**src/rtl/dll_ack_nak_sched.sv**
```systemverilog
// Data-link-layer Ack/Nak DLLP scheduler.
// Collects "good TLP" notifications and Nak requests from the RX sequence
// checker, decides when an Ack or Nak DLLP must be sent, requests a DLLP slot
// from the TX arbiter and emits the DLLP body (without CRC16) for one cycle.
//
// Ports:
//   clk               sole clock, rising edge
//   rst               asynchronous active-low reset
//   DL_Down           link down, synchronous flush of all state and outputs
//   schedule_ack      pulse: good TLP accepted, an Ack is owed
//   NAK_SCHEDULED     level: a Nak is required
//   req_seq_num[11:0] sequence number to report, valid with the two above
//   ack_nak_time_out  pulse from the Ack/Nak latency timer
//   dllp_gnt          TX arbiter grant for the DLLP slot
//   dllp_req          DLLP slot request
//   dllp_o[31:0]      DLLP body {type, 8'h00, 4'h0, seq}, zero when not valid
//   dllp_vld          dllp_o valid (one cycle)
//   initiate_ack      pulse in the Ack emit cycle
//   initiate_nak      pulse in the Nak emit cycle
//   nak_outstanding   a Nak was sent and no Ack has been sent since
module dll_ack_nak_sched #(
  parameter logic [7:0]  ACK_TYPE     = 8'h00,
  parameter logic [7:0]  NAK_TYPE     = 8'h10,
  parameter int unsigned ACK_COALESCE = 4
) (
  input  logic        clk,
  input  logic        rst,
  input  logic        DL_Down,
  input  logic        schedule_ack,
  input  logic        NAK_SCHEDULED,
  input  logic [11:0] req_seq_num,
  input  logic        ack_nak_time_out,
  input  logic        dllp_gnt,
  output logic        dllp_req,
  output logic [31:0] dllp_o,
  output logic        dllp_vld,
  output logic        initiate_ack,
  output logic        initiate_nak,
  output logic        nak_outstanding
);

  localparam int unsigned SEQ_W  = 12;
  localparam int unsigned CNT_W  = 4;
  localparam int unsigned DLLP_W = 32;

  localparam logic [CNT_W-1:0] CNT_MAX  = '1;
  localparam logic [CNT_W-1:0] COAL_THR = CNT_W'(ACK_COALESCE);

  // Ack/Nak DLLP body as it leaves this block (CRC appended downstream).
  typedef struct packed {
    logic [7:0]       dllp_type;
    logic [7:0]       rsvd_hi;
    logic [3:0]       rsvd_lo;
    logic [SEQ_W-1:0] seq;
  } dllp_body_t;

  typedef enum logic [1:0] {
    IDLE    = 2'd0,
    REQ_NAK = 2'd1,
    REQ_ACK = 2'd2,
    EMIT    = 2'd3
  } state_t;

  state_t            state;
  state_t            next_state;

  logic [SEQ_W-1:0]  seq_q;
  logic [SEQ_W-1:0]  seq_d;
  logic              ack_pend;
  logic              ack_pend_d;
  logic [CNT_W-1:0]  ack_cnt;
  logic [CNT_W-1:0]  ack_cnt_d;
  logic              nak_out_d;
  logic              emit_nak;
  logic              emit_nak_d;

  logic              dllp_req_d;
  logic              dllp_vld_d;
  logic              initiate_ack_d;
  logic              initiate_nak_d;
  dllp_body_t        body_d;

  logic              nak_cond;
  logic              ack_cond;

  // A new Nak is only worth sending if the previous one has been answered by an Ack.
  assign nak_cond = NAK_SCHEDULED && !nak_outstanding;
  assign ack_cond = ack_pend && (ack_nak_time_out || (ack_cnt >= COAL_THR));

  // State register.
  always_ff @(posedge clk or negedge rst) begin
    if (!rst) begin
      state <= IDLE;
    end else begin
      state <= next_state;
    end
  end

  // Next-state, bookkeeping and next registered output values.
  always_comb begin
    next_state     = state;
    seq_d          = (schedule_ack || NAK_SCHEDULED) ? req_seq_num : seq_q;
    ack_pend_d     = ack_pend || schedule_ack;
    ack_cnt_d      = (schedule_ack && (ack_cnt != CNT_MAX)) ? (ack_cnt + CNT_W'(1)) : ack_cnt;
    nak_out_d      = nak_outstanding;
    emit_nak_d     = emit_nak;
    dllp_req_d     = 1'b0;
    dllp_vld_d     = 1'b0;
    initiate_ack_d = 1'b0;
    initiate_nak_d = 1'b0;
    body_d         = '0;

    case (state)
      IDLE: begin
        if (nak_cond) begin
          next_state = REQ_NAK;
          // The Nak supersedes an Ack that became due in the same cycle.
          if (ack_cond) begin
            ack_pend_d = 1'b0;
            ack_cnt_d  = '0;
          end
        end else if (ack_cond) begin
          next_state = REQ_ACK;
        end
      end
      REQ_NAK: begin
        if (dllp_gnt) begin
          next_state = EMIT;
          emit_nak_d = 1'b1;
        end
      end
      REQ_ACK: begin
        if (dllp_gnt) begin
          next_state = EMIT;
          emit_nak_d = 1'b0;
        end else if (nak_cond) begin
          next_state = REQ_NAK;
        end
      end
      EMIT: begin
        next_state = IDLE;
        if (emit_nak) begin
          nak_out_d = 1'b1;
        end else begin
          // An ack request landing in the emit cycle is not covered by this DLLP.
          nak_out_d  = 1'b0;
          ack_pend_d = schedule_ack;
          ack_cnt_d  = schedule_ack ? CNT_W'(1) : '0;
        end
      end
      default: begin
        next_state = IDLE;
      end
    endcase

    if (DL_Down) begin
      next_state = IDLE;
      seq_d      = '0;
      ack_pend_d = 1'b0;
      ack_cnt_d  = '0;
      nak_out_d  = 1'b0;
      emit_nak_d = 1'b0;
    end

    dllp_req_d = (next_state == REQ_NAK) || (next_state == REQ_ACK);
    dllp_vld_d = (next_state == EMIT);
    if (dllp_vld_d) begin
      // seq_d so a number arriving in the grant cycle is still reported.
      body_d.dllp_type = emit_nak_d ? NAK_TYPE : ACK_TYPE;
      body_d.seq       = seq_d;
      initiate_nak_d   = emit_nak_d;
      initiate_ack_d   = !emit_nak_d;
    end
  end

  // Datapath registers and registered outputs.
  always_ff @(posedge clk or negedge rst) begin
    if (!rst) begin
      seq_q           <= '0;
      ack_pend        <= 1'b0;
      ack_cnt         <= '0;
      nak_outstanding <= 1'b0;
      emit_nak        <= 1'b0;
      dllp_req        <= 1'b0;
      dllp_vld        <= 1'b0;
      dllp_o          <= '0;
      initiate_ack    <= 1'b0;
      initiate_nak    <= 1'b0;
    end else begin
      seq_q           <= seq_d;
      ack_pend        <= ack_pend_d;
      ack_cnt         <= ack_cnt_d;
      nak_outstanding <= nak_out_d;
      emit_nak        <= emit_nak_d;
      dllp_req        <= dllp_req_d;
      dllp_vld        <= dllp_vld_d;
      dllp_o          <= DLLP_W'(body_d);
      initiate_ack    <= initiate_ack_d;
      initiate_nak    <= initiate_nak_d;
    end
  end

endmodule
```
**config.mk**
```make
export PLATFORM = ihp-sg13g2
export DESIGN_NAME = dll_ack_nak_sched
export DESIGN_NICKNAME = d
export VERILOG_FILES = /design/src/rtl/dll_ack_nak_sched.sv
export SDC_FILE = /design/constraint.sdc
export NUM_CORES = 1
export LEC_CHECK = 0
export BUFFER_PORTS_ARGS = -buffer_cell sg13g2_buf_2
export CAP_MARGIN = 20
export CELL_PAD_IN_SITES_DETAIL_PLACEMENT = 0
export CELL_PAD_IN_SITES_GLOBAL_PLACEMENT = 2
export CORE_UTILIZATION = 35
export CTS_CLUSTER_SIZE = 8
export DETAILED_ROUTE_END_ITERATION = 7
export GPL_ROUTABILITY_DRIVEN = 0
export PLACE_DENSITY_LB_ADDON = 0.05
export SKIP_CTS_REPAIR_TIMING = 1
export SYNTH_ARGS = -nofsm -noshare
export SYNTH_HDL_FRONTEND = slang
export SYNTH_SLANG_ARGS = --single-unit
```
**constraint.sdc**
```tcl
create_clock -name clk -period 2.1 [get_ports clk]
set_input_delay 0.42 -clock clk [delete_from_list [all_inputs] [get_ports clk]]
set_output_delay 0.42 -clock clk [all_outputs]
set_load 0.02 [all_outputs]
```
==> results of run 1 <==
tightest hold or removal path, delay by kind of cell, from the launching register on:
kind             cells  cell delay (ps)
flip-flops           1              190
AND/OR/NAND/NOR      1               30
AO/OA/AOI/OAI        1               50
metrics by stage:
stage               area (sq um)  total power, mW  setup slack [ps]  utilization (%)  hold WS, ps
finish                      3390             1.45               982             40.8          305
detailed placement          3250             1.14               831             39.0          296
CTS                         3390             1.46               968             40.8          307
floorplan                   3100             1.11              1040                -          277
global route                3390             1.51               823             40.8          330
global placement            3250             1.14               816             39.0          289
per-layer routing:
metal / wire length [um] / vias to the layer above / share of wire, % / global-route usage (%)
Metal1: - / 640 / - / -
Metal2: 2980 / 548 / 52 / 13.1
Metal3: 2710 / 15 / 47 / 8.57
Metal4: 52 / 0 / 0.91 / 0
Metal5: 0 / - / 0 / 0
path summary, 6_finish.rpt:
check                                            start                     endpoint  slack, ps  cells past startpoint
max in group asynchronous                          rst         dllp_o[10]$_DFF_PN0_       1210                      3
hold / removal             nak_outstanding$_DFFE_PN0P_  nak_outstanding$_DFFE_PN0P_        310                      2
hold reg to reg            nak_outstanding$_DFFE_PN0P_  nak_outstanding$_DFFE_PN0P_        310                      2
min in group asynchronous                          rst          dllp_o[8]$_DFF_PN0_        440                      1
setup / recovery                    state[1]$_DFF_PN0_          dllp_o[1]$_DFF_PN0_        980                      5
setup reg to reg                    state[1]$_DFF_PN0_          dllp_o[1]$_DFF_PN0_        980                      5
power breakdown:
group	switching, mW	internal [mW]	total (mW)
Combinational	0.0785	0.0400	0.119
Clock	0.163	0.161	0.324
Sequential	0.0135	0.996	1.01
Total	0.255	1.20	1.45
synthesized netlist by cell type:
| cell | number | area [sq um] |
|---|---|---|
| o21ai_1 | 5 | 45.4 |
| nand4_1 | 3 | 32.7 |
| buf_1 | 22 | 160 |
| a21oi_1 | 22 | 200 |
| nor2_1 | 2 | 14.5 |
| inv_2 | 2 | 14.5 |
| buf_4 | 2 | 29.0 |
| or2_1 | 2 | 18.1 |
| or2_2 | 1 | 10.9 |
| xor2_1 | 1 | 14.5 |
| buf_8 | 3 | 70.8 |
| nand3_1 | 5 | 45.4 |
| nor2_2 | 1 | 10.9 |
| nand2_1 | 29 | 210 |
| nor3_1 | 6 | 54.4 |
| and4_1 | 1 | 14.5 |
| dfrbpq_1 | 37 | 1810 |
| nor2b_1 | 2 | 18.1 |
| and2_1 | 15 | 136 |
| or3_1 | 1 | 12.7 |
| inv_1 | 4 | 21.8 |
| buf_2 | 1 | 9.07 |
| nand2b_1 | 1 | 9.07 |
| tielo | 1 | 7.26 |
cell families after synthesis:
group,Yosys count,share of synthesized area (%)
AND/OR/NAND/NOR,69,19.8
XOR/XNOR,1,0.488
other,1,0.244
flip-flops,37,61.0
buffers and inverters,34,10.3
AO/OA/AOI/OAI,27,8.24
state kept, by name (all words and copies together) (netlist names):
signal           count
seq_q               12
dllp_vld             1
nak_outstanding      1
emit_nak             1
dllp_req             1
ack_pend             1
state                2
ack_cnt              4
initiate_ack         1
dllp_o              13
area by class of cell:
class	count	area [sq um]
fill	538	4920
sequential	37	1810
multi-input combinational	97	847
timing repair buffer	48	414
tie	19	138
clock buffer	9	131
inverter	6	36.3
clock inverter	3	16.3
==> summary.md, run 1 <==
| Metric | Value |
|---|---|
| Worst-margin pin slew | `around 240 ps` |
| Die Ht | `127 um` |
| WP data required | `2210 ps` |
| Routed WL | `5740 um` |
| # rows | `24` |
| Total vias in the final route | `around 1.2k` |
| Worst Path Class, Setup | `reg -> reg` |
| WL/cell | `approximately 26 um` |
| Clock Latency Late Sink | `around 220 ps` |
| Slowest stage delay, CP | `~270 ps` |
| Antenna Cells | `0` |
| Largest net degree at the start of global routing | `9` |
| Tmin final | `~1100 ps` |
| Pwr/cell area | `about 430 nW/um^2` |
| Cells after Synth | `169` |
| Crit-path max FO | `8` |
| Setup crit end kind | `flip-flop` |
| Post-route ant nets | `0` |
| Share of cells above drive strength 1 | `22.4%` |
| Die W | `between 100 and 150 um` |
| Tot GR Track Use | `about 5.3%` |
| CP startpoint kind | `flip-flop` |
| Area added between synthesis and finish | `14.2%` |
| Status | `completed` |
| Max Fclk | `slightly below 900 MHz` |
| Worst VDD drop | `1.79 mV` |
| Synth Warn # | `1` |
| Clock Sinks | `37` |
| Initial antenna violation count | `0` |
| Crit-path cells | `xor2_1, nand3_1, inv_2, buf_1, and2_1` |
| I/O pin cnt | `56` |
| Post-Layout Cell Count | `219` |
| Seq/Total Area, Yosys | `approximately 61%` |
| H-tree levels | `3` |
| Initial DRC count | `a little under 80` |
| TritonCTS clock tree | `done` |
| Synth cell types | `24` |
| Family with the most delay on the worst path | `simple AND/OR/NAND/NOR gates` |
| Most frequent cells in the layout | `dfrbpq_1 (37), buf_2 (36), nand2_1 (29)` |
| DR pass1 iterations | `4` |
| Final setup TNS | `0 ps` |
| Die area | `16,200 sq um` |
| Final Cycle Share | `53.2%` |
| Commonest non-fill, non-tap cell in the layout | `dfrbpq_1` |
| RSZ-0062 raised after global routing | `no` |
| Critical Path AT | `1230 ps` |
| Max-fanout violation count | `0` |
| Final net count | `about 240` |
| Slowest CP cell | `dfrbpq_1` |
| Seq cells post-synth | `37` |
| Final HPWL DP | `~4400 um` |
| Root Buffer | `buf_4` |
| Final-report setup violation count | `0` |
| Maxcap violations | `0` |
| WP buf/inv | `2` |
| Core Box Area | `~8300 sq um` |
| Fin. Hold Viols | `0` |
| Post-Place Cells | `207` |
| Layout Skew | `about 3.8 ps` |
| Slew HR | `between 90% and 100%` |
| Mean Syn Cell Area | `roughly 18 sq um` |
| Pleak | `between 300 and 400 nW` |
| CTS buffer count | `9` |
| Worst-path clk slew | `roughly 40 ps` |
| DRC violations left | `0` |
| Vias/cell | `approximately 5.5` |
| PortBufs | `36` |
| Global route total overflow | `0` |
| Mapped cell area | `2970 sq um` |
| Vias in the first global route | `about 1.3k` |
| Hold Crit Class | `reg -> reg` |
| Tap cells | `0` |
| Initial core utilization | `between 30% and 40%` |
| First-pass GRT wire length | `about 9000 um` |
| Final Max Tran Viols | `0` |
| Buffer depth of the longest clock path | `2` |
Power figures use the tool's default switching activity.
==> run 2: changes to the inputs <==
- ABC_AREA: unset -> 1
- CORE_UTILIZATION: 35 -> 33
- clock period: 2.1 -> 1.1 ns (I/O delays scaled with it)
==> run 2 against run 1 <==
Effect of this change: combinational power grew 120%; sequential cell count unchanged; routed wire length decreased by 6.1%; clock power is 87% higher; global-route usage is 0.65 points lower; sequential share of layout area decreased by 1.7 points; via count down 6.2%; maximum frequency rose by 11%; final cell count up 3.2%; critical path depth grew 3; first-iteration DRC count fell by 51%; non-clock buffer count is 2 higher; largest cell class unchanged.
==> summary.md, run 2 <==
| Metric | Value |
|---|---|
| Critical R2R Launch | `state[1]$_DFF_PN0_` |
| Initial antenna violation count | `0` |
| Logic pwr share | `9.3%` |
| Net Sw Power | `~480 uW` |
| Predominant post-synthesis flop cell | `dfrbpq_1` |
| DR pass1 iterations | `3` |
| Root Buffer | `buf_4` |
| Largest net degree at the start of global routing | `9` |
| Worst Path Class, Setup | `reg -> reg` |
| Seq/Total Area, Yosys | `between 60 and 70%` |
| Fin. Hold Viols | `0` |
| FILL cells | `about 550` |
| Crit-path cells | `nor3_2, nand2_2, nand2_2, nand2_2, nand2_2, nand2_2, buf_2, nor2b_2` |
| Final Cycle Share | `between 90% and 100%` |
| Final-report setup violation count | `0` |
| Final HPWL DP | `4350 um` |
| Area share of the largest cell type after synthesis | `between 60% and 70%` |
| Mean Syn Cell Area | `17.4 sq um` |
| Hold Crit Class | `in -> reg` |
| TritonCTS clock tree | `done` |
| R2R Path End | `dllp_o[4]$_DFF_PN0_` |
| Initial DRC count | `38` |
| Post-route ant nets | `0` |
| Net Sw Frac | `approximately 17%` |
| I/O pin cnt | `between 50 and 60` |
| Ranking of synthesized cells by area | `dfrbpq_1 (61%), a21oi_1 (5.5%), buf_1 (4.9%)` |
| Vias/cell | `4.99` |
| Hold slack | `approximately 150 ps` |
| Clock Latency Late Sink | `220 ps` |
| DRC violations left | `0` |
| Final net count | `between 200 and 250` |
| Cells after Synth | `170` |
| CP startpoint kind | `flip-flop` |
| Layout Skew | `about 4.7 ps` |
| Vias in the first global route | `approximately 1.2k` |
| Setup crit end kind | `flip-flop` |
| Cell with the most instances after synthesis | `dfrbpq_1` |
| Stages on the worst setup path | `8` |
| RSZ-0062 raised after global routing | `no` |
| Buffer depth of the longest clock path | `2` |
| WP data required | `approximately 1200 ps` |
| Slew HR | `between 90% and 100%` |
| Max reg flops | `13` |
| Biggest regs | `dllp_o x13, seq_q x12, ack_cnt x4` |
| Flop2flop setup slack | `just under 100 ps` |
| Slowest CP cell | `dfrbpq_1` |
| Initial core utilization | `34.7%` |
| R2R depth | `8` |
| Clock Sinks | `37` |
| H-tree levels | `3` |
| Post-Layout Cell Count | `226` |
| Worst Hold Endpoint | `state[1]$_DFF_PN0_` |
| Largest Register | `dllp_o` |
| Area added between synthesis and finish | `18.4%` |
| Routed WL | `5390 um` |
| Die W | `around 130 um` |
| Family with the most delay on the worst path | `simple AND/OR/NAND/NOR gates` |
| Die area | `16,800 sq um` |
| Sequential share of power | `between 60 and 70%` |
| Seq cells post-synth | `37` |
| Final Max Tran Viols | `0` |
| Pwr/cell area | `roughly 800 nW/um^2` |
| Post-Place Cells | `roughly 210` |
| Synth cell types | `22` |
| Antenna Cells | `0` |
| Synth Warn # | `1` |
| Max-fanout violation count | `0` |
| # rows | `24` |
| Mapped cell area | `just under 3000 sq um` |
| Pleak | `roughly 330 nW` |
| Top post-synthesis cells by count | `dfrbpq_1 (37), inv_1 (25), buf_1 (20)` |
| PortBufs | `36` |
| Clk pwr share | `between 20 and 25%` |
| WL/cell | `23.8 um` |
| Maxcap violations | `0` |
| Critical Path AT | `between 1000 and 1500 ps` |
| Hold Crit Start | `DL_Down` |
| WP buf/inv | `1` |
| Status | `completed` |
| Tap cells | `0` |
| Share of cells above drive strength 1 | `a little under a third` |
| Worst VDD drop | `4.83 mV` |
| Worst-path clk slew | `~40 ps` |
| Die Ht | `approximately 130 um` |
| Internal cell power | `2.32 mW` |
| First-pass GRT wire length | `approximately 8300 um` |
| CTS buffer count | `9` |
| Tmin final | `1000 ps` |
| Pre-CTS WS | `17.5 ps` |
| Global route total overflow | `0` |
| Most frequent cells in the layout | `dfrbpq_1 (37), buf_2 (37), inv_1 (28)` |
| Hold path cells | `2` |
| Slowest stage delay, CP | `230 ps` |
| Worst-margin pin slew | `approximately 250 ps` |
| Core Box Area | `8530 sq um` |
| Top cell type by total area after synthesis | `dfrbpq_1` |
| Total vias in the final route | `about 1.1k` |
| Crit-path max FO | `7` |
| Max Fclk | `around 1000 MHz` |
| Critical Path Most Common Cell | `nand2_2` |
| Tot GR Track Use | `4.62%` |
| Final WS setup | `97.1 ps` |
[run 2: worst max-delay path by stage]
| stage | from | end |
|---|---|---|
| after floorplan | state[1]$_DFF_PN0_ | initiate_ack$_DFF_PN0_ |
| after global placement | schedule_ack | dllp_o[8]$_DFF_PN0_ |
| after detailed placement | schedule_ack | dllp_o[8]$_DFF_PN0_ |
| after CTS | state[0]$_DFF_PN0_ | dllp_o[7]$_DFF_PN0_ |
| after global routing | state[0]$_DFF_PN0_ | dllp_o[7]$_DFF_PN0_ |
| final | state[1]$_DFF_PN0_ | dllp_o[4]$_DFF_PN0_ |
[run 2: layout make-up]
class	count	area [sq um]	area share, %
Clock buffer	9	131	3.73
Clock inverter	3	16.3	0.466
Inverter	26	143	4.09
Multi-Input combinational cell	82	787	22.5
Sequential cell	37	1810	51.7
Tie cell	19	138	3.93
Timing Repair Buffer	50	477	13.6
[run 2: kinds of logic after synthesis]
family	count (synthesis)	synth area share (%)
compound gates	33	10.1
xor+xnor	1	0.490
other cells	1	0.245
flops	37	61.2
buf+inv	50	11.9
simple gates	48	16.0
[run 2: power groups by stage]
| stage | Combinational, mW | Sequential [mW] | Clock [mW] |
|---|---|---|---|
| finish | 0.260 | 1.93 | 0.607 |
| global route | 0.292 | 1.93 | 0.687 |
| CTS | 0.262 | 1.93 | 0.639 |
| detailed placement | 0.260 | 1.95 | 0 |
| global placement | 0.260 | 1.95 | 0 |
| floorplan | 0.163 | 1.96 | 0 |
[run 2: per-layer routing]
layer / global-route usage, % / vias to the layer above / routed length (um)
Metal2: 12.3 / 489 / 3110
Metal4: 0 / 0 / 28
Metal1: - / 633 / -
Metal5: 0 / - / 0
Metal3: 6.92 / 6 / 2250
[run 2: stage by stage]
stage          power, mW  util [%]  setup TNS (ps)  cell area [sq um]
5_1_grt             2.91      41.1               0               3510
4_1_cts             2.83      41.1               0               3510
2_1_floorplan       2.12         -               0               3090
3_5_place_dp        2.21      39.3               0               3360
3_3_place_gp        2.21      39.3           -6.39               3360
6_report            2.80      41.1               0               3510
==> run 3: changes to the inputs <==
- CELL_PAD_IN_SITES_DETAIL_PLACEMENT: 0 -> unset
- CELL_PAD_IN_SITES_GLOBAL_PLACEMENT: 2 -> unset
- CORE_UTILIZATION: 33 -> 51
==> run 3 against run 2 <==
Effect of this change: sequential share of layout area increased by 0.57 points; maximum frequency increased by 4.2%; critical endpoint is now dllp_o[2]$_DFF_PN0_; routed wire length decreased by 11%; sequential cell count unchanged; critical path depth unchanged; clock skew decreased by 1.4 ps; final cell count unchanged; die area decreased by 27%; design area decreased by 1.1%; core utilization increased by 23 points; first-iteration DRC count decreased by 39%.
==> summary.md, run 3 (synthesized netlist as in run 2, its figures left out) <==
| Metric | Value |
|---|---|
| Setup crit end kind | `flip-flop` |
| Max reg flops | `13` |
| Total Power | `between 2 and 3 mW` |
| Vias in the first global route | `1,256` |
| PortBufs | `36` |
| Worst VDD drop | `between 3 and 4 mV` |
| Largest net degree at the start of global routing | `9` |
| DR pass1 iterations | `4` |
| DRC violations left | `0` |
| Pwr/cell area | `around 800 nW/um^2` |
| Worst Path Class, Setup | `reg -> reg` |
| Layout Skew | `between 3 and 4 ps` |
| Share of cells above drive strength 1 | `a little under a third` |
| Buffer depth of the longest clock path | `2` |
| Final net count | `roughly 240` |
| Biggest regs | `dllp_o x13, seq_q x12, ack_cnt x4` |
| Final WS setup | `between 100 and 150 ps` |
| First-pass GRT wire length | `between 7000 and 8000 um` |
| Worst-margin pin slew | `222 ps` |
| Final HPWL DP | `3890 um` |
| Metal4 usage | `0%` |
| Initial core utilization | `between 50 and 60%` |
| Final Max Tran Viols | `0` |
| Root Buffer | `buf_4` |
| Slew HR | `around nine tenths` |
| Hold slack | `161 ps` |
| Total vias in the final route | `between 1k and 1.5k` |
| Critical Path AT | `about 1100 ps` |
| Max-fanout violation count | `0` |
| Die W | `111 um` |
| FILL cells | `~290` |
| Status | `completed` |
| Post-route ant nets | `0` |
| Maxcap violations | `0` |
| Area added between synthesis and finish | `17.1%` |
| Worst-path clk slew | `40 ps` |
| Core Box Area | `5450 sq um` |
| Max Fclk | `between 1000 and 1500 MHz` |
| Fin. Hold Viols | `0` |
| Global route total overflow | `0` |
| Commonest non-fill, non-tap cell in the layout | `buf_2` |
| Tap cells | `0` |
| Clock Latency Late Sink | `approximately 210 ps` |
| Final Cycle Share | `87.5%` |
| Pre-CTS WS | `74.6 ps` |
| GR peak layer | `Metal2` |
| CTS buffer count | `9` |
| Initial DRC count | `23` |
| Die Ht | `about 110 um` |
| Grt Metal3 use | `approximately 9%` |
| Pleak | `139 nW` |
| # rows | `19` |
| Largest Register | `dllp_o` |
| WL/cell | `~21 um` |
| RSZ-0062 raised after global routing | `no` |
| Final-report setup violation count | `0` |
| Most frequent cells in the layout | `buf_2 (38), dfrbpq_1 (37), inv_1 (28)` |
| Clock Sinks | `37` |
| Initial antenna violation count | `0` |
| I/O pin cnt | `56` |
| TritonCTS clock tree | `done` |
| Crit-path max FO | `6` |
| Tmin final | `a little under 1000 ps` |
| Tot GR Track Use | `under 10%` |
| Routed WL | `roughly 4800 um` |
| Die area | `roughly 12,000 sq um` |
| WP data required | `between 1000 and 1500 ps` |
| GR Util Metal2 | `between 10% and 20%` |
| Final setup TNS | `0 ps` |
| H-tree levels | `3` |
| CP startpoint kind | `flip-flop` |
| Antenna Cells | `0` |
| Hold Crit Class | `in -> reg` |
| Vias/cell | `4.88` |
run 3: routing by layer:
layer | part of all wire (%) | routed length, um
Metal5 | 0 | 0
Metal3 | 45 | 2180
Metal4 | 1.0 | 48
Metal2 | 54 | 2590
run 3: metrics by stage:
step           cell area, sq um  util, %  cells
5_1_grt                    3470     63.7    226
3_5_place_dp               3320     61.0    214
2_1_floorplan              3090        -    188
6_report                   3470     63.7    226
3_3_place_gp               3320     61.0    214
4_1_cts                    3470     63.7    226
run 3: final timing paths:
kind / to / from / cells past startpoint / slack (ps)
max: dllp_o[2]$_DFF_PN0_ / state[1]$_DFF_PN0_ / 8 / 140
min: state[1]$_DFF_PN0_ / DL_Down / 2 / 160
max reg2reg: dllp_o[2]$_DFF_PN0_ / state[1]$_DFF_PN0_ / 8 / 140
min reg2reg: seq_q[6]$_DFF_PN0_ / seq_q[6]$_DFF_PN0_ / 2 / 290
max in group asynchronous: dllp_o[5]$_DFF_PN0_ / rst / 2 / 570
min in group asynchronous: seq_q[6]$_DFF_PN0_ / rst / 1 / 240
run 3: power by group:
part           switching (mW)  internal, mW
registers              0.0209          1.91
logic                   0.154        0.0962
clock network           0.282         0.307
total                   0.457          2.31
run 3: cell type report:
| cell class | count | area (sq um) | area share (%) |
|---|---|---|---|
| multi-input cells | 82 | 787 | 22.7 |
| tie cells | 19 | 138 | 3.98 |
| repair buffers | 50 | 439 | 12.7 |
| flip-flops and latches | 37 | 1810 | 52.3 |
| clock buffers | 9 | 131 | 3.77 |
| clock inverters | 3 | 16.3 | 0.471 |
| inverters | 26 | 143 | 4.13 |
run 3: worst max-delay path, stage by stage (launching register included):
cell and delay, ps:
dfrbpq_1 240, nor3_2 140, nand2_2 70, nand2_2 40, nand2_2 60, nand2_2 40, nand2_2 60, buf_2 130
nor2b_1 60
